This design was run with modified .lib files in place of the original ASAP7 PDK's. Gate delays, capacitances and power were changed (see the excerpt below), so these are not the results of the original ASAP7. The PDK's .lef, .gds and wire RC files are unchanged.

$ cat src/rtl/lcd_writer.sv
// HD44780 16x2 character LCD writer: power-up wait, init command sequence,
// then a full two-line refresh (34 bus writes) for every frame request.
`timescale 1ns/1ps

module lcd_writer #(
  parameter int P_PWRUP_CYC = 750000,
  parameter int P_CMD_CYC   = 2500,
  parameter int P_CLR_CYC   = 100000,
  parameter int P_E_CYC     = 25
) (
  input  logic         i_clk,
  input  logic         i_rst,
  input  logic [255:0] i_data,
  input  logic         i_start,
  output logic         o_busy,
  output logic         o_done,
  output logic         o_lcd_rs,
  output logic         o_lcd_rw,
  output logic         o_lcd_e,
  output logic [7:0]   o_lcd_data
);

  localparam int MAX_A   = (P_PWRUP_CYC > P_CLR_CYC) ? P_PWRUP_CYC : P_CLR_CYC;
  localparam int MAX_B   = (P_CMD_CYC > P_E_CYC) ? P_CMD_CYC : P_E_CYC;
  localparam int MAX_CYC = (MAX_A > MAX_B) ? MAX_A : MAX_B;
  localparam int CNT_W   = $clog2(MAX_CYC + 1);

  localparam logic [CNT_W-1:0] PWRUP_LAST = CNT_W'(P_PWRUP_CYC - 1);
  localparam logic [CNT_W-1:0] CMD_LAST   = CNT_W'(P_CMD_CYC - 1);
  localparam logic [CNT_W-1:0] CLR_LAST   = CNT_W'(P_CLR_CYC - 1);
  localparam logic [CNT_W-1:0] E_LAST     = CNT_W'(P_E_CYC - 1);
  localparam logic [5:0]       INIT_LAST  = 6'd5;
  localparam logic [5:0]       FRAME_LAST = 6'd33;

  typedef enum logic [1:0] {ST_PWRUP, ST_INIT, ST_IDLE, ST_FRAME} top_t;
  typedef enum logic [1:0] {PH_SETUP, PH_EHI, PH_HOLD, PH_WAIT} phase_t;

  top_t             top_reg, top_next;
  phase_t           phase_reg, phase_next;
  logic [CNT_W-1:0] cnt_reg, cnt_next;
  logic [5:0]       widx_reg, widx_next;
  logic [255:0]     snap_reg, snap_next;
  logic             pending_reg, pending_next;
  logic             busy_reg, busy_next;
  logic             done_reg, done_next;
  logic             e_reg, e_next;
  logic             rs_reg, rs_next;
  logic [7:0]       data_reg, data_next;

  logic             launch;
  logic             begin_frame;
  logic [8:0]       nxt_write;
  logic [5:0]       widx_inc;
  logic [CNT_W-1:0] wait_last;
  logic             seq_last;

  function automatic logic [7:0] init_byte(input logic [5:0] idx);
    case (idx)
      6'd0, 6'd1, 6'd2: init_byte = 8'h38;
      6'd3:             init_byte = 8'h0C;
      6'd4:             init_byte = 8'h01;
      default:          init_byte = 8'h06;
    endcase
  endfunction

  // Returns {rs, byte} for frame write idx: 0x80, chars 0..15, 0xC0, chars 16..31.
  function automatic logic [8:0] frame_write(input logic [5:0] idx, input logic [255:0] snap);
    logic [4:0] cidx;
    cidx = 5'd0;
    frame_write = 9'h080;
    if (idx == 6'd0) begin
      frame_write = 9'h080;
    end else if (idx <= 6'd16) begin
      cidx = 5'(idx - 6'd1);
      frame_write = {1'b1, snap[{cidx, 3'b000} +: 8]};
    end else if (idx == 6'd17) begin
      frame_write = 9'h0C0;
    end else begin
      cidx = 5'(idx - 6'd2);
      frame_write = {1'b1, snap[{cidx, 3'b000} +: 8]};
    end
  endfunction

  // The clear command needs the long settle time; everything else the short one.
  assign wait_last = (data_reg == 8'h01 && !rs_reg) ? CLR_LAST : CMD_LAST;
  assign widx_inc  = widx_reg + 6'd1;
  assign seq_last  = (top_reg == ST_INIT) ? (widx_reg == INIT_LAST) : (widx_reg == FRAME_LAST);

  always_comb begin
    top_next     = top_reg;
    phase_next   = phase_reg;
    cnt_next     = cnt_reg + 1'b1;
    widx_next    = widx_reg;
    snap_next    = snap_reg;
    pending_next = pending_reg | (i_start && (top_reg != ST_IDLE));
    done_next    = 1'b0;
    e_next       = e_reg;
    rs_next      = rs_reg;
    data_next    = data_reg;
    launch       = 1'b0;
    begin_frame  = 1'b0;
    nxt_write    = 9'h000;

    case (top_reg)
      ST_PWRUP: begin
        if (cnt_reg == PWRUP_LAST) begin
          top_next  = ST_INIT;
          widx_next = 6'd0;
          launch    = 1'b1;
          nxt_write = {1'b0, init_byte(6'd0)};
        end
      end
      ST_IDLE: begin
        cnt_next = '0;
        if (i_start) begin
          begin_frame = 1'b1;
        end
      end
      default: begin
        case (phase_reg)
          PH_SETUP: begin
            phase_next = PH_EHI;
            e_next     = 1'b1;
            cnt_next   = '0;
          end
          PH_EHI: begin
            if (cnt_reg == E_LAST) begin
              phase_next = PH_HOLD;
              e_next     = 1'b0;
              cnt_next   = '0;
            end
          end
          PH_HOLD: begin
            if (cnt_reg == E_LAST) begin
              phase_next = PH_WAIT;
              cnt_next   = '0;
            end
          end
          default: begin
            if (cnt_reg == wait_last) begin
              if (seq_last) begin
                done_next = (top_reg == ST_FRAME);
                // A request arriving in this very cycle is treated as pending.
                if (pending_reg || i_start) begin
                  begin_frame = 1'b1;
                end else begin
                  top_next = ST_IDLE;
                end
              end else begin
                widx_next = widx_inc;
                launch    = 1'b1;
                nxt_write = (top_reg == ST_INIT) ? {1'b0, init_byte(widx_inc)}
                                                 : frame_write(widx_inc, snap_reg);
              end
            end
          end
        endcase
      end
    endcase

    if (begin_frame) begin
      top_next     = ST_FRAME;
      widx_next    = 6'd0;
      snap_next    = i_data;
      pending_next = 1'b0;
      launch       = 1'b1;
      nxt_write    = 9'h080;
    end

    // Every write opens with a one-cycle setup: RS/DB change here and then hold.
    if (launch) begin
      phase_next = PH_SETUP;
      cnt_next   = '0;
      e_next     = 1'b0;
      rs_next    = nxt_write[8];
      data_next  = nxt_write[7:0];
    end

    busy_next = (top_next != ST_IDLE);
  end

  always_ff @(posedge i_clk) begin
    if (i_rst) begin
      top_reg     <= ST_PWRUP;
      phase_reg   <= PH_SETUP;
      cnt_reg     <= '0;
      widx_reg    <= 6'd0;
      snap_reg    <= '0;
      pending_reg <= 1'b0;
      busy_reg    <= 1'b1;
      done_reg    <= 1'b0;
      e_reg       <= 1'b0;
      rs_reg      <= 1'b0;
      data_reg    <= 8'h00;
    end else begin
      top_reg     <= top_next;
      phase_reg   <= phase_next;
      cnt_reg     <= cnt_next;
      widx_reg    <= widx_next;
      snap_reg    <= snap_next;
      pending_reg <= pending_next;
      busy_reg    <= busy_next;
      done_reg    <= done_next;
      e_reg       <= e_next;
      rs_reg      <= rs_next;
      data_reg    <= data_next;
    end
  end

  assign o_busy     = busy_reg;
  assign o_done     = done_reg;
  assign o_lcd_rs   = rs_reg;
  assign o_lcd_rw   = 1'b0;
  assign o_lcd_e    = e_reg;
  assign o_lcd_data = data_reg;

endmodule

$ cat config.mk
export PLATFORM = asap7
export DESIGN_NAME = lcd_writer
export DESIGN_NICKNAME = d
export VERILOG_FILES = /design/src/rtl/lcd_writer.sv
export SDC_FILE = /design/constraint.sdc
export NUM_CORES = 1
export LEC_CHECK = 0
export BUFFER_PORTS_ARGS = -buffer_cell BUFx2_ASAP7_75t_R
export CAP_MARGIN = 30
export CORE_AREA = 1 1 21.2 21.4
export CORNER = TC
export CTS_BUF_LIST = BUFx8_ASAP7_75t_R BUFx16f_ASAP7_75t_R
export CTS_CLUSTER_SIZE = 8
export DETAILED_ROUTE_END_ITERATION = 10
export DIE_AREA = 0 0 22.2 22.4
export GPL_ROUTABILITY_DRIVEN = 0
export PLACE_DENSITY = 0.93
export SYNTH_ARGS = -nofsm -noshare
export SYNTH_HDL_FRONTEND = slang
export SYNTH_SLANG_ARGS = --single-unit
export TC_NLDM_LIB_FILES = /design/modified/asap7sc7p5t_AO_RVT_TT_nldm_211120.lib /design/modified/asap7sc7p5t_INVBUF_RVT_TT_nldm_220122.lib /design/modified/asap7sc7p5t_OA_RVT_TT_nldm_211120.lib /design/modified/asap7sc7p5t_SIMPLE_RVT_TT_nldm_211120.lib /design/modified/asap7sc7p5t_SEQ_RVT_TT_nldm_220123.lib
$ cat constraint.sdc
# times in ps, capacitances in fF
create_clock -name i_clk -period 575 [get_ports i_clk]
set_input_delay 86.25 -clock i_clk [delete_from_list [all_inputs] [get_ports i_clk]]
set_output_delay 86.25 -clock i_clk [all_outputs]
set_load 1 [all_outputs]
$ cat asap7_excerpts/config.mk
# Excerpt of asap7/config.mk
# A value set with ?= is a default, which the design's own settings replace.
export DONT_USE_CELLS          = *x1p*_ASAP7* *xp*_ASAP7*
export DONT_USE_CELLS          += SDF* ICG*
export PLACE_DENSITY ?= 0.60
export MIN_ROUTING_LAYER       ?= M2
export MIN_CLK_ROUTING_LAYER   ?= M4
export MAX_ROUTING_LAYER       ?= M7
$ cat asap7_excerpts/tech.lef
# Excerpt of asap7/lef/asap7_tech_1x_201209.lef
LAYER M1
  TYPE ROUTING ;
  DIRECTION VERTICAL ;
  PITCH 0.036 ;
  WIDTH 0.018 ;
END M1
LAYER M2
  TYPE ROUTING ;
  DIRECTION HORIZONTAL ;
  WIDTH 0.018 ;
  PITCH 0.045 0.036 ;
END M2
LAYER M3
  TYPE ROUTING ;
  DIRECTION VERTICAL ;
  PITCH 0.036 ;
  WIDTH 0.018 ;
END M3
LAYER M4
  TYPE ROUTING ;
  DIRECTION HORIZONTAL ;
  PITCH 0.048 ;
  WIDTH 0.024 ;
END M4
LAYER M5
  TYPE ROUTING ;
  DIRECTION VERTICAL ;
  PITCH 0.048 ;
  WIDTH 0.024 ;
END M5
LAYER M6
  TYPE ROUTING ;
  DIRECTION HORIZONTAL ;
  PITCH 0.064 ;
  WIDTH 0.032 ;
END M6
LAYER M7
  TYPE ROUTING ;
  DIRECTION VERTICAL ;
  PITCH 0.064 ;
  WIDTH 0.032 ;
  TYPE ROUTING ;
  DIRECTION VERTICAL ;
END M7
# Excerpt of asap7/lef/asap7sc7p5t_28_R_1x_220121a.lef
SITE asap7sc7p5t
  CLASS CORE ;
  SIZE 0.054 BY 0.270 ;
END asap7sc7p5t
$ cat asap7_excerpts/setRC.tcl
# Excerpt of asap7/setRC.tcl
# kohm/um and fF/um, for estimates until the routed wires are extracted.
set_layer_rc -layer M2 -resistance 4.62311E-02 -capacitance 1.84542E-01
set_layer_rc -layer M3 -resistance 3.63251E-02 -capacitance 1.53955E-01
set_layer_rc -layer M4 -resistance 2.03083E-02 -capacitance 1.89434E-01
set_layer_rc -layer M5 -resistance 1.93005E-02 -capacitance 1.71593E-01
set_layer_rc -layer M6 -resistance 1.18619E-02 -capacitance 1.76146E-01
set_layer_rc -layer M7 -resistance 1.25311E-02 -capacitance 1.47030E-01
set_wire_rc -signal -resistance 3.23151E-02 -capacitance 1.73323E-01
set_wire_rc -clock -resistance 5.13971E-02 -capacitance 1.44549E-01
$ cat asap7_excerpts/modified/cells.lib
/* Modified .lib (not the original ASAP7 values) */
/* Excerpt of the modified library that the flow read. Cells: for some kinds of gate, the type with
   the most total area after synthesis of run 1. It also covers part of the worst setup path after
   synthesis of run 1. Delay tables are given for some arcs of that path, cut to the rows and
   columns near its slews and loads. Further tables are examples, with their first few index points
   only. Units and nominal conditions, the same in each file, are given once. Everything else is
   left out. */
/* /design/modified/asap7sc7p5t_AO_RVT_TT_nldm_211120.lib (modified) */
library (asap7sc7p5t_AO_RVT_TT_nldm_211120) {
  delay_model : table_lookup;
  capacitive_load_unit (1,ff);
  leakage_power_unit : "1pW";
  time_unit : "1ps";
  voltage_unit : "1V";
  nom_voltage : 0.7;
  lu_table_template (delay_template_7x7_x1) {
    variable_1 : input_net_transition;
    variable_2 : total_output_net_capacitance;
  }
  cell (AO21x1_ASAP7_75t_R) {
    area : 0.08748;
    leakage_power () {
      value : 151.666;
    }
    pin (Y) {
      direction : output;
      function : "(A1 * A2) + (B)";
      timing () {
        related_pin : "A1";
        timing_sense : positive_unate;
        timing_type : combinational;
        cell_rise (delay_template_7x7_x1) {
          index_1 ("5, 10");
          index_2 ("0.72, 1.44, 2.88");
          values ( \
            "12.9579, 15.5013, 20.1227", \
            "13.819, 16.361, 20.9783" \
          );
        }
      }
    }
    pin (A1) {
      direction : input;
      capacitance : 0.572706;
      rise_capacitance : 0.572706;
      fall_capacitance : 0.563903;
    }
    pin (A2) {
      direction : input;
      capacitance : 0.587121;
      rise_capacitance : 0.587121;
      fall_capacitance : 0.586698;
    }
    pin (B) {
      direction : input;
      capacitance : 0.587859;
      rise_capacitance : 0.581445;
      fall_capacitance : 0.587859;
    }
  }
}
/* /design/modified/asap7sc7p5t_INVBUF_RVT_TT_nldm_220122.lib (modified) */
library (asap7sc7p5t_INVBUF_RVT_TT_nldm_211120) {
  lu_table_template (delay_template_7x7_x1) {
    variable_1 : input_net_transition;
    variable_2 : total_output_net_capacitance;
  }
  cell (BUFx2_ASAP7_75t_R) {
    area : 0.0729;
    leakage_power () {
      value : 160.983;
    }
    pin (Y) {
      direction : output;
      function : "A";
    }
    pin (A) {
      direction : input;
      capacitance : 0.609078;
      rise_capacitance : 0.609078;
      fall_capacitance : 0.609022;
    }
  }
  cell (BUFx6f_ASAP7_75t_R) {
    area : 0.1458;
    pin (Y) {
      direction : output;
      function : "A";
      timing () {
        related_pin : "A";
        timing_sense : positive_unate;
        timing_type : combinational;
        cell_fall (delay_template_7x7_x1) {
          index_1 ("10, 20, 40, 80");
          index_2 ("5.76, 11.52, 23.04");
          values ( \
            "23.9234, 28.4443, 36.5101", \
            "28.1747, 32.696, 40.7426", \
            "35.5228, 40.2012, 48.3138", \
            "45.736, 50.6096, 58.9324" \
          );
        }
      }
    }
    pin (A) {
      direction : input;
      capacitance : 1.37127;
      rise_capacitance : 1.36993;
      fall_capacitance : 1.37127;
    }
  }
  cell (INVx1_ASAP7_75t_R) {
    area : 0.04374;
    leakage_power () {
      value : 61.3906;
    }
    pin (Y) {
      direction : output;
      function : "!A";
      timing () {
        related_pin : "A";
        timing_sense : negative_unate;
        timing_type : combinational;
        cell_rise (delay_template_7x7_x1) {
          index_1 ("5, 10, 20");
          index_2 ("0.72, 1.44");
          values ( \
            "6.42365, 9.15236", \
            "8.0904, 10.8028", \
            "10.7817, 14.1998" \
          );
        }
      }
    }
    pin (A) {
      direction : input;
      capacitance : 0.725316;
      rise_capacitance : 0.725316;
      fall_capacitance : 0.724987;
    }
  }
}
/* /design/modified/asap7sc7p5t_OA_RVT_TT_nldm_211120.lib (modified) */
library (asap7sc7p5t_OA_RVT_TT_nldm_211120) {
  lu_table_template (delay_template_7x7_x1) {
    variable_1 : input_net_transition;
    variable_2 : total_output_net_capacitance;
  }
  power_lut_template (power_template_7x7_x1) {
    variable_1 : input_transition_time;
    variable_2 : total_output_net_capacitance;
  }
  cell (OA211x2_ASAP7_75t_R) {
    area : 0.11664;
    leakage_power () {
      value : 115.666;
    }
    pin (Y) {
      direction : output;
      function : "(A1 * B * C) + (A2 * B * C)";
      internal_power () {
        related_pin : "C";
        when : "(!A1 * A2 * B)";
        rise_power (power_template_7x7_x1) {
          index_1 ("5, 10");
          index_2 ("1.44, 2.88");
          values ( \
            "0.0985235, 0.10176", \
            "0.0974916, 0.100801" \
          );
        }
      }
    }
    pin (A1) {
      direction : input;
      capacitance : 0.488092;
      rise_capacitance : 0.483123;
      fall_capacitance : 0.488092;
    }
    pin (A2) {
      direction : input;
      capacitance : 0.516908;
      rise_capacitance : 0.516651;
      fall_capacitance : 0.516908;
    }
    pin (B) {
      direction : input;
      capacitance : 0.393812;
      rise_capacitance : 0.393812;
      fall_capacitance : 0.387549;
    }
    pin (C) {
      direction : input;
      capacitance : 0.404454;
      rise_capacitance : 0.404454;
      fall_capacitance : 0.395856;
    }
  }
  cell (OAI21x1_ASAP7_75t_R) {
    area : 0.11664;
    pin (Y) {
      direction : output;
      function : "(!A1 * !A2) + (!B)";
      timing () {
        related_pin : "A2";
        timing_sense : negative_unate;
        timing_type : combinational;
        cell_rise (delay_template_7x7_x1) {
          index_1 ("20, 40");
          index_2 ("0.72, 1.44");
          values ( \
            "16.4236, 19.9621", \
            "20.6142, 24.8378" \
          );
        }
      }
    }
    pin (A1) {
      direction : input;
      capacitance : 1.1124;
      rise_capacitance : 1.1124;
      fall_capacitance : 1.09705;
    }
    pin (A2) {
      direction : input;
      capacitance : 0.952497;
      rise_capacitance : 0.952497;
      fall_capacitance : 0.952422;
    }
    pin (B) {
      direction : input;
      capacitance : 1.25069;
      rise_capacitance : 1.24855;
      fall_capacitance : 1.25069;
    }
  }
}
/* /design/modified/asap7sc7p5t_SIMPLE_RVT_TT_nldm_211120.lib (modified) */
library (asap7sc7p5t_SIMPLE_RVT_TT_nldm_211120) {
  lu_table_template (delay_template_7x7_x1) {
    variable_1 : input_net_transition;
    variable_2 : total_output_net_capacitance;
  }
  power_lut_template (power_template_7x7_x1) {
    variable_1 : input_transition_time;
    variable_2 : total_output_net_capacitance;
  }
  cell (AND3x1_ASAP7_75t_R) {
    area : 0.08748;
    leakage_power () {
      value : 116.882;
    }
    pin (Y) {
      direction : output;
      function : "(A * B * C)";
    }
    pin (A) {
      direction : input;
      capacitance : 0.695911;
      rise_capacitance : 0.69514;
      fall_capacitance : 0.695911;
    }
    pin (B) {
      direction : input;
      capacitance : 0.652558;
      rise_capacitance : 0.652558;
      fall_capacitance : 0.638499;
    }
    pin (C) {
      direction : input;
      capacitance : 0.651702;
      rise_capacitance : 0.651702;
      fall_capacitance : 0.636347;
    }
  }
  cell (AND3x2_ASAP7_75t_R) {
    area : 0.10206;
    pin (Y) {
      direction : output;
      function : "(A * B * C)";
      timing () {
        related_pin : "B";
        timing_sense : positive_unate;
        timing_type : combinational;
        cell_rise (delay_template_7x7_x1) {
          index_1 ("20, 40");
          index_2 ("1.44, 2.88");
          values ( \
            "23.5355, 26.6953", \
            "26.8387, 30.013" \
          );
        }
      }
    }
    pin (A) {
      direction : input;
      capacitance : 0.69674;
      rise_capacitance : 0.695216;
      fall_capacitance : 0.69674;
    }
    pin (B) {
      direction : input;
      capacitance : 0.64995;
      rise_capacitance : 0.64995;
      fall_capacitance : 0.636455;
    }
    pin (C) {
      direction : input;
      capacitance : 0.689255;
      rise_capacitance : 0.689255;
      fall_capacitance : 0.674802;
    }
  }
  cell (NAND2x1_ASAP7_75t_R) {
    area : 0.08748;
    leakage_power () {
      value : 63.8648;
    }
    pin (Y) {
      direction : output;
      function : "(!A) + (!B)";
      timing () {
        related_pin : "A";
        timing_sense : negative_unate;
        timing_type : combinational;
        cell_rise (delay_template_7x7_x1) {
          index_1 ("5, 10");
          index_2 ("0.72, 1.44");
          values ( \
            "13.0751, 16.81", \
            "15.2365, 19.094" \
          );
        }
      }
      internal_power () {
        related_pin : "B";
        rise_power (power_template_7x7_x1) {
          index_1 ("5, 10");
          index_2 ("0.72, 1.44");
          values ( \
            "0.0988865, 0.10282", \
            "0.0949962, 0.0980781" \
          );
        }
      }
    }
    pin (A) {
      direction : input;
      capacitance : 1.28724;
      rise_capacitance : 1.28724;
      fall_capacitance : 1.24016;
    }
    pin (B) {
      direction : input;
      capacitance : 1.28743;
      rise_capacitance : 1.2855;
      fall_capacitance : 1.28743;
    }
  }
  cell (NOR2x1_ASAP7_75t_R) {
    area : 0.08748;
    leakage_power () {
      value : 70.574;
    }
    pin (Y) {
      direction : output;
      function : "(!A * !B)";
      timing () {
        related_pin : "A";
        timing_sense : negative_unate;
        timing_type : combinational;
        cell_rise (delay_template_7x7_x1) {
          index_1 ("5, 10, 20");
          index_2 ("0.72, 1.44, 2.88");
          values ( \
            "12.9146, 16.8187, 24.5098", \
            "15.0069, 18.9418, 26.6729", \
            "18.3289, 22.7074, 30.4799" \
          );
        }
      }
    }
    pin (A) {
      direction : input;
      capacitance : 1.31178;
      rise_capacitance : 1.2625;
      fall_capacitance : 1.31178;
    }
    pin (B) {
      direction : input;
      capacitance : 1.33251;
      rise_capacitance : 1.33251;
      fall_capacitance : 1.32927;
    }
  }
  cell (OR2x2_ASAP7_75t_R) {
    area : 0.08748;
    leakage_power () {
      value : 109.636;
    }
    pin (Y) {
      direction : output;
      function : "(A) + (B)";
    }
    pin (A) {
      direction : input;
      capacitance : 0.714471;
      rise_capacitance : 0.698596;
      fall_capacitance : 0.714471;
    }
    pin (B) {
      direction : input;
      capacitance : 0.734277;
      rise_capacitance : 0.734277;
      fall_capacitance : 0.732578;
    }
  }
  cell (OR3x2_ASAP7_75t_R) {
    area : 0.10206;
    pin (Y) {
      direction : output;
      function : "(A) + (B) + (C)";
      timing () {
        related_pin : "C";
        timing_sense : positive_unate;
        timing_type : combinational;
        cell_fall (delay_template_7x7_x1) {
          index_1 ("10, 20, 40, 80");
          index_2 ("2.88, 5.76");
          values ( \
            "46.7741, 54.4252", \
            "49.1245, 56.8144", \
            "53.6262, 61.2979", \
            "60.8027, 68.7219" \
          );
        }
      }
    }
    pin (A) {
      direction : input;
      capacitance : 0.833959;
      rise_capacitance : 0.833959;
      fall_capacitance : 0.832911;
    }
    pin (B) {
      direction : input;
      capacitance : 0.777068;
      rise_capacitance : 0.761035;
      fall_capacitance : 0.777068;
    }
    pin (C) {
      direction : input;
      capacitance : 0.818463;
      rise_capacitance : 0.802142;
      fall_capacitance : 0.818463;
    }
  }
  cell (OR5x1_ASAP7_75t_R) {
    area : 0.11664;
    pin (Y) {
      direction : output;
      function : "(A) + (B) + (C) + (D) + (E)";
      timing () {
        related_pin : "E";
        timing_sense : positive_unate;
        timing_type : combinational;
        cell_fall (delay_template_7x7_x1) {
          index_1 ("5, 10, 20, 40, 80");
          index_2 ("2.88, 5.76, 11.52");
          values ( \
            "66.3866, 80.1504, 103.953", \
            "67.6708, 81.4298, 105.224", \
            "69.8561, 83.6129, 107.429", \
            "73.6076, 87.3626, 111.17", \
            "79.4455, 93.3271, 117.232" \
          );
        }
      }
    }
    pin (A) {
      direction : input;
      capacitance : 0.728492;
      rise_capacitance : 0.728492;
      fall_capacitance : 0.726569;
    }
    pin (B) {
      direction : input;
      capacitance : 0.66223;
      rise_capacitance : 0.646;
      fall_capacitance : 0.66223;
    }
    pin (C) {
      direction : input;
      capacitance : 0.659888;
      rise_capacitance : 0.643193;
      fall_capacitance : 0.659888;
    }
    pin (D) {
      direction : input;
      capacitance : 0.660777;
      rise_capacitance : 0.644428;
      fall_capacitance : 0.660777;
    }
    pin (E) {
      direction : input;
      capacitance : 0.713381;
      rise_capacitance : 0.695848;
      fall_capacitance : 0.713381;
    }
  }
  cell (TIELOx1_ASAP7_75t_R) {
    area : 0.04374;
    leakage_power () {
      value : 1.70526;
    }
    pin (L) {
      direction : output;
      function : "0";
    }
  }
  cell (XNOR2x2_ASAP7_75t_R) {
    area : 0.16038;
    leakage_power () {
      value : 262.556;
    }
    pin (Y) {
      direction : output;
      function : "(A * B) + (!A * !B)";
      timing () {
        related_pin : "A";
        timing_sense : positive_unate;
        timing_type : combinational;
        when : "B";
        cell_rise (delay_template_7x7_x1) {
          index_1 ("5, 10");
          index_2 ("1.44, 2.88");
          values ( \
            "19.8862, 23.2423", \
            "20.9348, 24.2904" \
          );
        }
      }
    }
    pin (A) {
      direction : input;
      capacitance : 1.46871;
      rise_capacitance : 1.46227;
      fall_capacitance : 1.46871;
    }
    pin (B) {
      direction : input;
      capacitance : 1.41993;
      rise_capacitance : 1.41993;
      fall_capacitance : 1.26201;
    }
  }
}
/* /design/modified/asap7sc7p5t_SEQ_RVT_TT_nldm_220123.lib (modified) */
library (asap7sc7p5t_SEQ_RVT_TT_nldm_220123) {
  lu_table_template (delay_template_7x7) {
    variable_1 : input_net_transition;
    variable_2 : total_output_net_capacitance;
  }
  power_lut_template (passive_power_template_7x1) {
    variable_1 : input_transition_time;
  }
  cell (DFFHQNx1_ASAP7_75t_R) {
    area : 0.2916;
    leakage_power () {
      value : 218.25;
    }
    pin (QN) {
      direction : output;
      function : "IQN";
      timing () {
        related_pin : "CLK";
        timing_sense : non_unate;
        timing_type : rising_edge;
        cell_fall (delay_template_7x7) {
          index_1 ("5, 10, 20");
          index_2 ("0.72, 1.44, 2.88");
          values ( \
            "49.4822, 55.1857, 64.2499", \
            "51.3775, 57.0795, 66.1446", \
            "54.9433, 60.6469, 69.7102" \
          );
        }
      }
    }
    pin (CLK) {
      direction : input;
      capacitance : 0.488978;
      rise_capacitance : 0.488701;
      fall_capacitance : 0.488978;
      internal_power () {
        when : "(!D * !QN)";
        fall_power (passive_power_template_7x1) {
          index_1 ("5, 10, 20");
          values ( \
            "0.476285, 0.473436, 0.46854" \
          );
        }
      }
    }
    pin (D) {
      direction : input;
      capacitance : 0.575587;
      rise_capacitance : 0.575587;
      fall_capacitance : 0.572377;
    }
    ff (IQN,IQNN) {
      clocked_on : "CLK";
      next_state : "!D";
    }
  }
}
Results with the modified .lib:
Word-level counts from Yosys, hierarchy flattened:

Index checks and enable logic that the tools add are counted.

* bits in read-only memories: 0
* latch bits: 0
* bits in writable memories: 0
* memories kept: 0
* flip-flop bits (word level): 299

* div/mod/pow operators: 0
* add/sub/neg operators: 4
* equal/unequal tests: 23
* bitwise gates (word level): 5
* mux-type cells: 45
* shifts and indexed selects: 2
* $mul: 0
* reduce and logical (&&, ||, !) cells: 20
* $lt $le $gt $ge: 1

Operators with widths (count)
* $shiftx 256x9->8: 2
* $pmux 20 s2: 2
* $mux 9: 8
* $mux 6: 5
* $add 20x1->20 const B: 1
* $eq 20x17->1: 1
* $eq 20x20->1 const B: 1
* $eq 20x5->1 const B: 1
* $mux 20: 1
* $pmux 6 s3: 1
* $pmux 9 s2: 1
* $mux 17: 1
* $mux 2: 8
* $eq 6x2->1 const B: 2
* $eq 6x3->1 const B: 2
* $mux 1: 12
* $pmux 6 s2: 1
* $ne 2x2->1 const B: 5
* $eq 8x1->1 const B: 1
* $reduce_or 2->1: 4
* $reduce_or 8->1: 1
* $add 6x1->6 const B: 1
* $eq 2x2->1 const B: 3
* $eq 6x1->1 const B: 1
* other kinds (23): 34

Depth between registers and ports, before layout:

Gate-level depths: netlist of run 1.

* depth after elaboration: 12
* depth in mapped cells: 12
* depth with buffers taken out: 8

Worst setup path after synthesis of run 1:

Ideal clock, no wire load.

* kind: register to register
* start point: register cnt_reg[4]
* end point: register cnt_reg[19]
* required time: 556.2 ps
* setup time: 18.8 ps
* stages on the path, launching flop included: 10
* clock period less this slack: 526.2 ps
* path buffers: 1
* arrival: 507.4 ps
* slack: 48.8 ps
* cells stage by stage: DFFHQNx1 -> BUFx6f -> OR5x1 -> OR5x1 -> OR4x2 -> OR3x2 -> OR3x2 -> OR3x2 -> OAI21x1 -> AND3x2

* word-level cells in the longest chain between the ends: 6
* elaborated cells between the ends (all ways): 16

Ends and longest elaborated chain
* from (decl): RTL line 40 `logic [CNT_W-1:0] cnt_reg, cnt_next;`
* from (signal assigned): RTL line 198 `cnt_reg <= cnt_next;`
* branches (longest 6 deep; another with $add 20x1->20)

Several ways; the timed one is not identified.
A chain may end at the register's enable or synchronous reset.

Final worst setup path of run 1:

* start point: register cnt_reg[2]
* end point: register snap_reg[212]

* word-level cells in the longest chain between the ends: 4

Ends and longest elaborated chain
* $eq 20x17->1: RTL line 140 `if (cnt_reg == wait_last) begin`
* $mux 1: RTL line 140
* $mux 1: RTL line 120 `case (phase_reg)`
* $pmux 1 s2: RTL line 104 `case (top_reg)`
* to (signal assigned): RTL line 200 `snap_reg <= snap_next;`
* to (decl): RTL line 42 `logic [255:0] snap_reg, snap_next;`

Every way passes these cells.

The excerpt's cells in the synthesized netlist of run 1:

Instances and area
* DFFHQNx1: count 299, total area 87.188 um^2
* OA211x2: count 415, total area 48.406 um^2
* NAND2x1: count 293, total area 25.632 um^2
* BUFx2: count 172, total area 12.539 um^2
* OR2x2: count 129, total area 11.285 um^2
* INVx1: count 152, total area 6.648 um^2
* AO21x1: count 67, total area 5.861 um^2
* AND3x1: count 52, total area 4.549 um^2
* OAI21x1: count 22, total area 2.566 um^2
* NOR2x1: count 23, total area 2.012 um^2
* OR5x1: count 10, total area 1.166 um^2
* XNOR2x2: count 7, total area 1.123 um^2
* OR3x2: count 3, total area 0.306 um^2
* BUFx6f: count 1, total area 0.146 um^2
* AND3x2: count 1, total area 0.102 um^2
* TIELOx1: count 1, total area 0.044 um^2
* types not in the excerpt (20): count 239, total area 24.349 um^2
* total: count 1886, total area 233.922 um^2

Cell delays on the worst setup path before layout of run 1:

Ideal clock, no wire load.

* kind: register to register
* clock arrival at the launching flip-flop: 0.0 ps

Arc by arc
* DFFHQNx1: timing arc CLK->QN, edge in and out rise->fall, input slew 0.0 ps, load 1.37 fF, arc delay 52.7 ps
* BUFx6f: timing arc A->Y, edge in and out fall->fall, input slew 26.5 ps, load 5.89 fF, arc delay 30.7 ps
* OR5x1: timing arc E->Y, edge in and out fall->fall, input slew 14.2 ps, load 4.15 fF, arc delay 74.7 ps
* OR5x1: timing arc E->Y, edge in and out fall->fall, input slew 46.5 ps, load 4.24 fF, arc delay 81.0 ps
* OR4x2: timing arc D->Y, edge in and out fall->fall, input slew 47.1 ps, load 3.87 fF, arc delay 69.6 ps
* OR3x2: timing arc C->Y, edge in and out fall->fall, input slew 30.6 ps, load 3.87 fF, arc delay 54.1 ps
* OR3x2: timing arc C->Y, edge in and out fall->fall, input slew 27.0 ps, load 3.48 fF, arc delay 52.3 ps
* OR3x2: timing arc C->Y, edge in and out fall->fall, input slew 25.9 ps, load 3.63 fF, arc delay 52.5 ps
* OAI21x1: timing arc A2->Y, edge in and out fall->rise, input slew 26.1 ps, load 0.65 fF, arc delay 17.3 ps
* AND3x2: timing arc B->Y, edge in and out rise->rise, input slew 25.1 ps, load 0.58 fF, arc delay 22.5 ps

* arrival: 507.4 ps
* required time: 556.2 ps
* slack: 48.8 ps

Results with the modified .lib:
==> impl_metrics.toml, run 1 <==
[critical_path]
crit_path_max_fanout = 121
required_ps = 670
crit_arrival_ps = 673
worstSetupEndpointType = "flop"
reg2reg_slack_ps = -3
cp-start-kind = "flop"
timing.rr.start = "cnt_reg[2]$_SDFF_PP0_"
reg2reg_to = "snap_reg[212]$_SDFFE_PP0P_"
r2r_cells = 9
crit_type = "reg2reg"

[placement]
dp_hpwl_mm = 4.22
place_ws_ps = 36.6
dp.cells = 2170
io_buffers = 270
postPlaceCellArea_um2 = 251

[routing]
viasPerCell = 8.45
antenna_left = 0
first_pass_iters = 4
drc_errors = 0
post_drt_wl_per_cell_um = 2.70
vias = 18804
routed_wl_mm = 6.00
dr.first_iter.drc_count = 775

[sta]
fin_crit_sh = 1.00
rsz0062_at_grt = "false"
fin_tns_setup_ps = -6.96
tightest_slew_ps = 334
setup_viol = 5
fmax_mhz = 1730
hold_viol_final = 0
slew-limit-headroom = -0.0453
setup_ws_ps = -2.58
layout_min_cycle_time_ps = 578
finClkSkew_ps = 6.76
final-max-slew-violation-count = 22
hold_ws_ps = 13.6

[power_and_ir_drop]
power_density_mw_per_mm2 = 3530
power_leakage_nw = 264
total_power_mw = 0.918
peakVddDrop_mv = 1.26

[run_status]
violations = "slew limit, setup timing"
outcome = "finished with violations"

[cells_and_area]
antenna_cells = 0
final_layout_size_suffix_gt1_frac = 0.479
n_fill_cell = 1984
area_delta_synth_final_pct = 11.2
final_cells = 2226
final_cell_area_um2 = 260
largest_register_ffs = 256
fin_util = 0.638
nNetsFinal = 2325

[synth]
syn-cell-area_um2 = 234
synth-main-ff-cell = "DFFHQNx1"
syn_inst = 1886
yosysSeqAreaShare = 0.373
avgSynthCellArea_um2 = 0.124
yosys.area.top_type_share = 0.373
syn_nets = 2145
yosys.area.top_type = "DFFHQNx1"
async_flop_share = 0
yosysMostFrequentCell = "OA211x2"
ys_seq_elements = 299
ys_types = 36
synthTopCellsByArea = "DFFHQNx1 (37%), OA211x2 (21%), NAND2x1 (11%)"
yosysWarnings = 1
ys_top_cells_by_count = "OA211x2 (415), DFFHQNx1 (299), NAND2x1 (293)"

[hold_path]
holdPathEnd = "top_reg[1]$_SDFF_PP0_"
hold_class = "in2reg"
worstHoldPathCells = 2
worstHoldStart = "i_rst"

[cts]
clk_pin_slew_worst_paths_ps = 16
cts_buffer_depth = 3
postCtsSetupRepairBufs = 0
cts_tree = "built"
insertion_delay_ps = 106
numClockSinks = 299
hold_buffers = 0
cts_buffers = 43
cts_resized = 0
cts_root_buf = "BUFx8"
h-tree-depth = 2

[job]
drv_cap = 0

[global_route]
grt_max_degree = 203
grt_pass1_wl_mm = 9.04
overflow = 0
grt_pass1_vias = 17074
grtUsageTotal = 0.141

[floorplanning]
ios = 272
num_rows = 75
dieWidth_um = 22.2
core_area_um2 = 408
dieArea_um2 = 497
die_h_um = 22.4
start_util = 0.574
## cells by family (layout without fill, tap and decap cells)
group           after synthesis  after routing  synth area share
compound gates              578            578             0.281
xor+xnor                     10             10           0.00686
buf+inv                     328            518            0.0839
flops                       299            299             0.373
other cells                   1              1          0.000187
simple gates                670            670             0.255
## layout by cell type (no fill, tap or decap), types with 6 or more instances in the layout
master | netlist | layout
OA211x2 | 415 | 415
DFFHQNx1 | 299 | 297
NAND2x1 | 293 | 293
BUFx2 | 172 | 270
INVx1 | 152 | 158
OR2x2 | 129 | 129
OR3x1 | 74 | 74
AO21x1 | 67 | 66
AND3x1 | 52 | 52
AND2x2 | 50 | 50
BUFx8 | 0 | 45
BUFx3 | 2 | 24
NOR2x1 | 23 | 23
AOI21x1 | 22 | 22
OAI21x1 | 22 | 22
OA21x2 | 21 | 21
AND4x1 | 19 | 19
AO32x1 | 13 | 13
OR4x1 | 11 | 11
BUFx6f | 1 | 11
OR5x1 | 10 | 10
AO221x1 | 9 | 9
XNOR2x2 | 7 | 7
BUFx24 | 0 | 6
## final cells by class
cell class,count,area (µm²),area share
inverter,152,6.72,0.0258
clock buffer,46,8.19,0.0315
multi-input combinational,1258,127,0.489
sequential,299,87.2,0.335
tie,1,0.0437,0.000168
clock inverter,9,0.394,0.00151
tap,150,4.37,0.0168
timing repair buffer,311,26.0,0.100
## how the worst max path moves through the flow
stage                                       to  slack, ps  cells after the start             startpoint
floorplan               cnt_reg[19]$_SDFF_PP0_         49                      9  cnt_reg[4]$_SDFF_PP0_
detailed placement      cnt_reg[19]$_SDFF_PP0_         37                      8  cnt_reg[1]$_SDFF_PP0_
finish              snap_reg[212]$_SDFFE_PP0P_         -3                      9  cnt_reg[2]$_SDFF_PP0_
CTS                     cnt_reg[19]$_SDFF_PP0_         37                      8  cnt_reg[1]$_SDFF_PP0_
global route            cnt_reg[19]$_SDFF_PP0_         25                      8  cnt_reg[1]$_SDFF_PP0_
global placement        cnt_reg[19]$_SDFF_PP0_         46                      8  cnt_reg[1]$_SDFF_PP0_
## metal layers
| metal | global-route usage | wire length (µm) | vias to the layer above |
|---|---|---|---|
| M6 | 0 | 3 | 0 |
| M7 | 0 | 0 | - |
| M1 | - | - | 6970 |
| M2 | 0.329 | 2000 | 9835 |
| M4 | 0.0509 | 922 | 278 |
| M5 | 0.0421 | 265 | 6 |
| M3 | 0.272 | 2810 | 1715 |
## worst max-delay path: stages (launching register included)
cell and delay (ps):
DFFHQNx1 61, BUFx3 36, NAND2x1 15, OR4x1 52, NOR3x1 34, OA211x2 50, AOI21x1 34, BUFx24 59
OR2x2 76, OA211x2 44
## where the power goes
group          switching [mW]  total, mW  internal, mW
Combinational          0.0207     0.0349        0.0140
Sequential           0.000707      0.513         0.512
Clock                   0.228      0.370         0.142
Total                   0.249      0.918         0.668
(Power assumes the default switching activity.)
==> inputs of run 2 (changes only) <==
Settings changed: ABC_AREA from default to 1, CORE_AREA 1 1 21.2 21.4 to 1 1 21.9 22.1, DIE_AREA 0 0 22.2 22.4 to 0 0 22.9 23.1, PLACE_DENSITY 0.93 to 0.8.
Results with the modified .lib:
==> run 2 against run 1 <==
Compared with the run above:
- critical path type unchanged
- clock-buffer cell count shrank 2
- the flow now finishes without violations
- via count grew 2.7%
- largest cell class unchanged
- synthesized cell count grew 5.0%
- fmax grew 5.7%
- design area grew 8.9%
- largest power group unchanged
==> impl_metrics.toml, run 2 <==
[run_status]
outcome = "completed"

[synth]
yosysSeqAreaShare = 0.344
ys_top_cells_by_count = "AOI21x1 (340), INVx1 (340), DFFHQNx1 (299)"
yosys.area.top_type = "DFFHQNx1"
async_flop_share = 0
synthTopCellsByArea = "DFFHQNx1 (34%), AOI21x1 (16%), OAI21x1 (12%)"
ys_types = 41
yosysWarnings = 1
ys_seq_elements = 299
syn-cell-area_um2 = 253
syn_nets = 2240
avgSynthCellArea_um2 = 0.128
yosys.area.top_type_share = 0.344
synth-main-ff-cell = "DFFHQNx1"
syn_inst = 1981

[sta]
finClkSkew_ps = 7.65
fin_tns_setup_ps = 0
fmax_mhz = 1830
fin_crit_sh = 0.950
layout_min_cycle_time_ps = 546
final-max-slew-violation-count = 0
setup_ws_ps = 28.6
hold_viol_final = 0
slew-limit-headroom = 0.324
rsz0062_at_grt = "false"
tightest_slew_ps = 216
setup_viol = 0

[power_and_ir_drop]
p_comb_frac = 0.079
p_sw_frac = 0.295
power_density_mw_per_mm2 = 3350
pwr-share-clk = 0.381
p_switching_mw = 0.280
power_frac_seq = 0.540
p_int_mw = 0.669
peakVddDrop_mv = 2.12
power_leakage_nw = 289

[critical_path]
r2r_cells = 13
crit_type = "reg2reg"
required_ps = 673
reg2reg_slack_ps = 29
worstSetupEndpointType = "flop"
reg2reg_to = "o_lcd_data[6]$_SDFFE_PP0P_"
timing.rr.start = "widx_reg[0]$_SDFFE_PP0P_"
cp-start-kind = "flop"
crit_arrival_ps = 644
crit_path_max_fanout = 77

[floorplanning]
core_area_um2 = 433
dieArea_um2 = 529
dieWidth_um = 22.9
ios = 272
die_h_um = 23.1
num_rows = 77
start_util = 0.585

[cells_and_area]
n_fill_cell = 2194
nNetsFinal = 2513
final_cells = 2419
largest_register_ffs = 256
final_layout_size_suffix_gt1_frac = 0.264
area_delta_synth_final_pct = 11.8
final_cell_mix = "INVx1 (348), AOI21x1 (340), BUFx2 (339)"
layout_commonest_cell = "INVx1"
antenna_cells = 0

[cts]
cts_tree = "built"
postCtsSetupRepairBufs = 0
cts_root_buf = "BUFx8"
numClockSinks = 299
insertion_delay_ps = 108
cts_buffers = 43
cts_buffer_depth = 3
h-tree-depth = 2
clk_pin_slew_worst_paths_ps = 18

[placement]
io_buffers = 270
dp.cells = 2294
place_ws_ps = 46.9
dp_hpwl_mm = 4.87

[global_route]
grt_max_degree = 86
grt_pass1_wl_mm = 9.57
grt_pass1_vias = 17660
grtUsageTotal = 0.142
overflow = 0

[routing]
dr.first_iter.drc_count = 461
first_pass_iters = 4
antenna_left = 0
drc_errors = 0
vias = 19320
routed_wl_mm = 6.32
post_drt_wl_per_cell_um = 2.61
viasPerCell = 7.99

[hold_path]
hold_class = "in2reg"
worstHoldStart = "i_data[208]"
worstHoldPathCells = 3
holdPathEnd = "snap_reg[208]$_SDFFE_PP0P_"

[job]
drv_cap = 0
## run 2: changes by cell type after synthesis, sizes merged, moves of 22 or more
| cell | change |
|---|---|
| AO21 | +30 |
| OA211 | -414 |
| AOI211 | +22 |
| BUF | -24 |
| INV | +199 |
| NAND2 | -277 |
| AOI21 | +318 |
| OR2 | -122 |
| OAI21 | +246 |
| AOI22 | +134 |
| OR3 | -74 |
## run 2: critical path, stage by stage (launching register included)
cell,delay [ps]
DFFHQNx2,93
INVx2,62
AND2x2,31
BUFx6f,75
INVx1,97
OA22x2,54
AND2x2,16
INVx1,8
AOI21x1,8
AOI21x1,12
AOI211x1,17
OAI21x1,18
AOI21x1,11
INVx2,7
## run 2: through the flow
step / hold slack (ps) / total power [mW] / instance area (µm²) / utilization
floorplan: 51.6 / 0.569 / 253 / -
global placement: 54.1 / 0.600 / 270 / 0.622
detailed placement: 54.8 / 0.600 / 270 / 0.623
CTS: 0.0768 / 0.947 / 279 / 0.644
global route: 0.0483 / 0.977 / 283 / 0.654
finish: 3.79 / 0.950 / 283 / 0.654
## run 2: worst max-delay path by stage
| stage | startpoint | endpoint | depth (start not counted) |
|---|---|---|---|
| final | widx_reg[0]$_SDFFE_PP0P_ | o_lcd_data[6]$_SDFFE_PP0P_ | 13 |
| after detailed placement | widx_reg[0]$_SDFFE_PP0P_ | o_lcd_data[6]$_SDFFE_PP0P_ | 13 |
| after floorplan | top_reg[0]$_SDFF_PP0_ | snap_reg[108]$_SDFFE_PP0P_ | 13 |
| after CTS | widx_reg[0]$_SDFFE_PP0P_ | o_lcd_data[6]$_SDFFE_PP0P_ | 13 |
| after global placement | widx_reg[0]$_SDFFE_PP0P_ | o_lcd_data[6]$_SDFFE_PP0P_ | 13 |
| after global routing | widx_reg[0]$_SDFFE_PP0P_ | o_lcd_data[6]$_SDFFE_PP0P_ | 13 |
## run 2: kinds of logic (layout without fill, tap and decap cells)
logic type	after synthesis	after routing	share of synthesized area
XOR/XNOR	15	15	0.00950
other	1	1	0.000173
AND/OR/NAND/NOR	201	201	0.0718
AO/OA/AOI/OAI	962	962	0.463
flip-flops	299	299	0.344
buffers and inverters	503	787	0.111
## run 2: power groups by stage
stage,clock (mW),sequential (mW),combinational (mW)
detailed placement,0,0.530,0.0700
CTS,0.363,0.513,0.0709
global route,0.385,0.512,0.0795
global placement,0,0.530,0.0694
finish,0.362,0.513,0.0750
floorplan,0,0.530,0.0385
## run 2: area by class of cell
| class | instances | area (µm²) | area share |
|---|---|---|---|
| sequential | 299 | 87.2 | 0.308 |
| tap | 154 | 4.49 | 0.0159 |
| inverter | 351 | 15.7 | 0.0555 |
| timing repair buffer | 380 | 29.5 | 0.104 |
| clock inverter | 12 | 0.627 | 0.00221 |
| clock buffer | 44 | 7.70 | 0.0272 |
| multi-input combinational | 1178 | 138 | 0.487 |
| tie | 1 | 0.0437 | 0.000154 |
## run 2: timing repair
action	4_1_cts	5_1_grt
endpoints found under the hold margin	10	59
hold buffers	10	59
gates resized for setup	0	0
## run 2: layer usage
layer | wire, µm | track usage | vias to the layer above | share of wire
M1 | - | - | 7318 | -
M2 | 2270 | 0.330 | 10241 | 0.36
M3 | 2980 | 0.275 | 1457 | 0.47
M4 | 781 | 0.0467 | 294 | 0.12
M5 | 275 | 0.0419 | 8 | 0.044
M6 | 9 | 0 | 2 | 0.0014
M7 | 1 | 0 | - | 0.00016
==> inputs of run 3 (changes only) <==
Settings changed: CORE_AREA 1 1 21.9 22.1 to 1 1 21.7 21.9, DIE_AREA 0 0 22.9 23.1 to 0 0 22.7 22.9, PLACE_DENSITY 0.8 to 0.81, REMOVE_ABC_BUFFERS from default to 1.
Clock period 575 ps to 670 ps, I/O delays scaled along.
Results with the modified .lib:
==> run 3 against run 2 <==
Compared with the run above:
- the flow now finishes with violations (slew limit)
- non-clock buffer count fell by 75
- critical path depth fell by 2
- sequential share of layout area rose by 0.63 points
- design area fell by 2.0%
- sequential cell count did not move
- global-route usage fell by 0.59 points
- clock power fell by 14%
==> impl_metrics.toml, run 3 (synthesis results as in run 2) <==
[run_status]
outcome = "finished with violations"
violations = "slew limit"

[sta]
finClkSkew_ps = 9.63
tightest_slew_ps = 379
final-max-slew-violation-count = 68
slew-limit-headroom = -0.185
fmax_mhz = 1590
layout_min_cycle_time_ps = 631
hold_viol_final = 0
hold_ws_ps = 16.7
rsz0062_at_grt = "false"
fin_tns_setup_ps = 0
setup_viol = 0
fin_crit_sh = 0.941
setup_ws_ps = 39.3

[cts]
numClockSinks = 299
cts_buffer_depth = 3
cts_tree = "built"
clk_pin_slew_worst_paths_ps = 17
cts_buffers = 43
insertion_delay_ps = 110
h-tree-depth = 2
cts_resized = 0
cts_root_buf = "BUFx8"
hold_buffers = 0
postCtsSetupRepairBufs = 0

[hold_path]
hold_class = "in2reg"

[routing]
routed_wl_mm = 5.85
drc_errors = 0
post_drt_wl_per_cell_um = 2.50
first_pass_iters = 6
antenna_left = 0
vias = 18515
dr.first_iter.drc_count = 345
viasPerCell = 7.90

[critical_path]
cp_num_buf_inv = 3
crit_path_max_fanout = 138
crit_arrival_ps = 723
crit_type = "reg2reg"
cp_cell_sequence = "INVx2 -> AND2x2 -> AND3x1 -> AND3x1 -> AND2x2 -> AO31x2 -> AND2x2 -> INVx8 -> BUFx3 -> OAI21x1 -> AOI21x1"
cpPeakStageDelay_ps = 118
crit_path_top_delay_cell = "DFFHQNx2"
path_common_cell = "AND2x2"
critPathTopFamily = "buffers and inverters"
worstSetupEndpointType = "flop"
required_ps = 763
cp-start-kind = "flop"

[floorplanning]
num_rows = 77
ios = 272
dieArea_um2 = 520
die_h_um = 22.9
start_util = 0.591
dieWidth_um = 22.7
core_area_um2 = 429

[global_route]
globalRoute.busiestLayer = "M2"
grt_pass1_wl_mm = 9.07
grtUsageTotal = 0.136
grt_util_m4 = 0.0319
grt_max_degree = 139
grt_pass1_vias = 17732
grt_util_m2 = 0.307
overflow = 0
grt_use_m3 = 0.278

[job]
drv_cap = 0

[cells_and_area]
final_cell_mix = "INVx1 (347), AOI21x1 (340), DFFHQNx1 (298)"
final_cells = 2343
area_delta_synth_final_pct = 9.57
final_layout_size_suffix_gt1_frac = 0.238
antenna_cells = 0
layout_commonest_cell = "INVx1"
nNetsFinal = 2438
largest_register_ffs = 256

[power_and_ir_drop]
peakVddDrop_mv = 1.42
power_density_mw_per_mm2 = 2920
total_power_mw = 0.810
power_leakage_nw = 282

[placement]
dp.cells = 2288
place_ws_ps = 132
dp_hpwl_mm = 4.36
io_buffers = 270
==> run 3: final cells by class <==
type,instances,area [µm²]
clock inverters,11,0.583
fillers,2258,151
well taps,154,4.49
flip-flops and latches,299,87.2
tie cells,1,0.0437
multi-input cells,1178,138
repair buffers,305,23.9
inverters,351,15.7
clock buffers,44,7.70
==> run 3: worst paths after layout <==
check                                  start  slack [ps]                    endpoint  cells past startpoint
setup / recovery    widx_reg[0]$_SDFFE_PP0P_          39   snap_reg[40]$_SDFFE_PP0P_                     11
hold / removal                    i_data[94]          17   snap_reg[94]$_SDFFE_PP0P_                      3
setup reg to reg    widx_reg[0]$_SDFFE_PP0P_          39   snap_reg[40]$_SDFFE_PP0P_                     11
hold reg to reg   snap_reg[142]$_SDFFE_PP0P_          54  snap_reg[142]$_SDFFE_PP0P_                      1
==> run 3: metrics by stage <==
stage / area, µm² / util
after global placement: 269 / 0.628
after floorplan: 241 / -
after detailed placement: 269 / 0.628
after CTS: 278 / 0.647
final: 278 / 0.647
after global routing: 278 / 0.647
==> run 3: routing by layer <==
metal / up-vias / wire, µm
M1: 7167 / -
M2: 9965 / 2080
M3: 1121 / 2920
M4: 260 / 573
M5: 2 / 277
M6: 0 / 0
M7: - / 0
==> run 3: power breakdown <==
| group | internal [mW] | switching [mW] | total [mW] |
|---|---|---|---|
| logic | 0.0177 | 0.0424 | 0.0603 |
| clock network | 0.115 | 0.195 | 0.310 |
| registers | 0.440 | 0.000345 | 0.440 |
==> run 3: worst reg2reg max path, stage by stage (launching register included) <==
cell and delay, ps:
DFFHQNx2 118, INVx2 58, AND2x2 29, AND3x1 19, AND3x1 23, AND2x2 19
AO31x2 20, AND2x2 26, INVx8 25, BUFx3 229, OAI21x1 40, AOI21x1 11
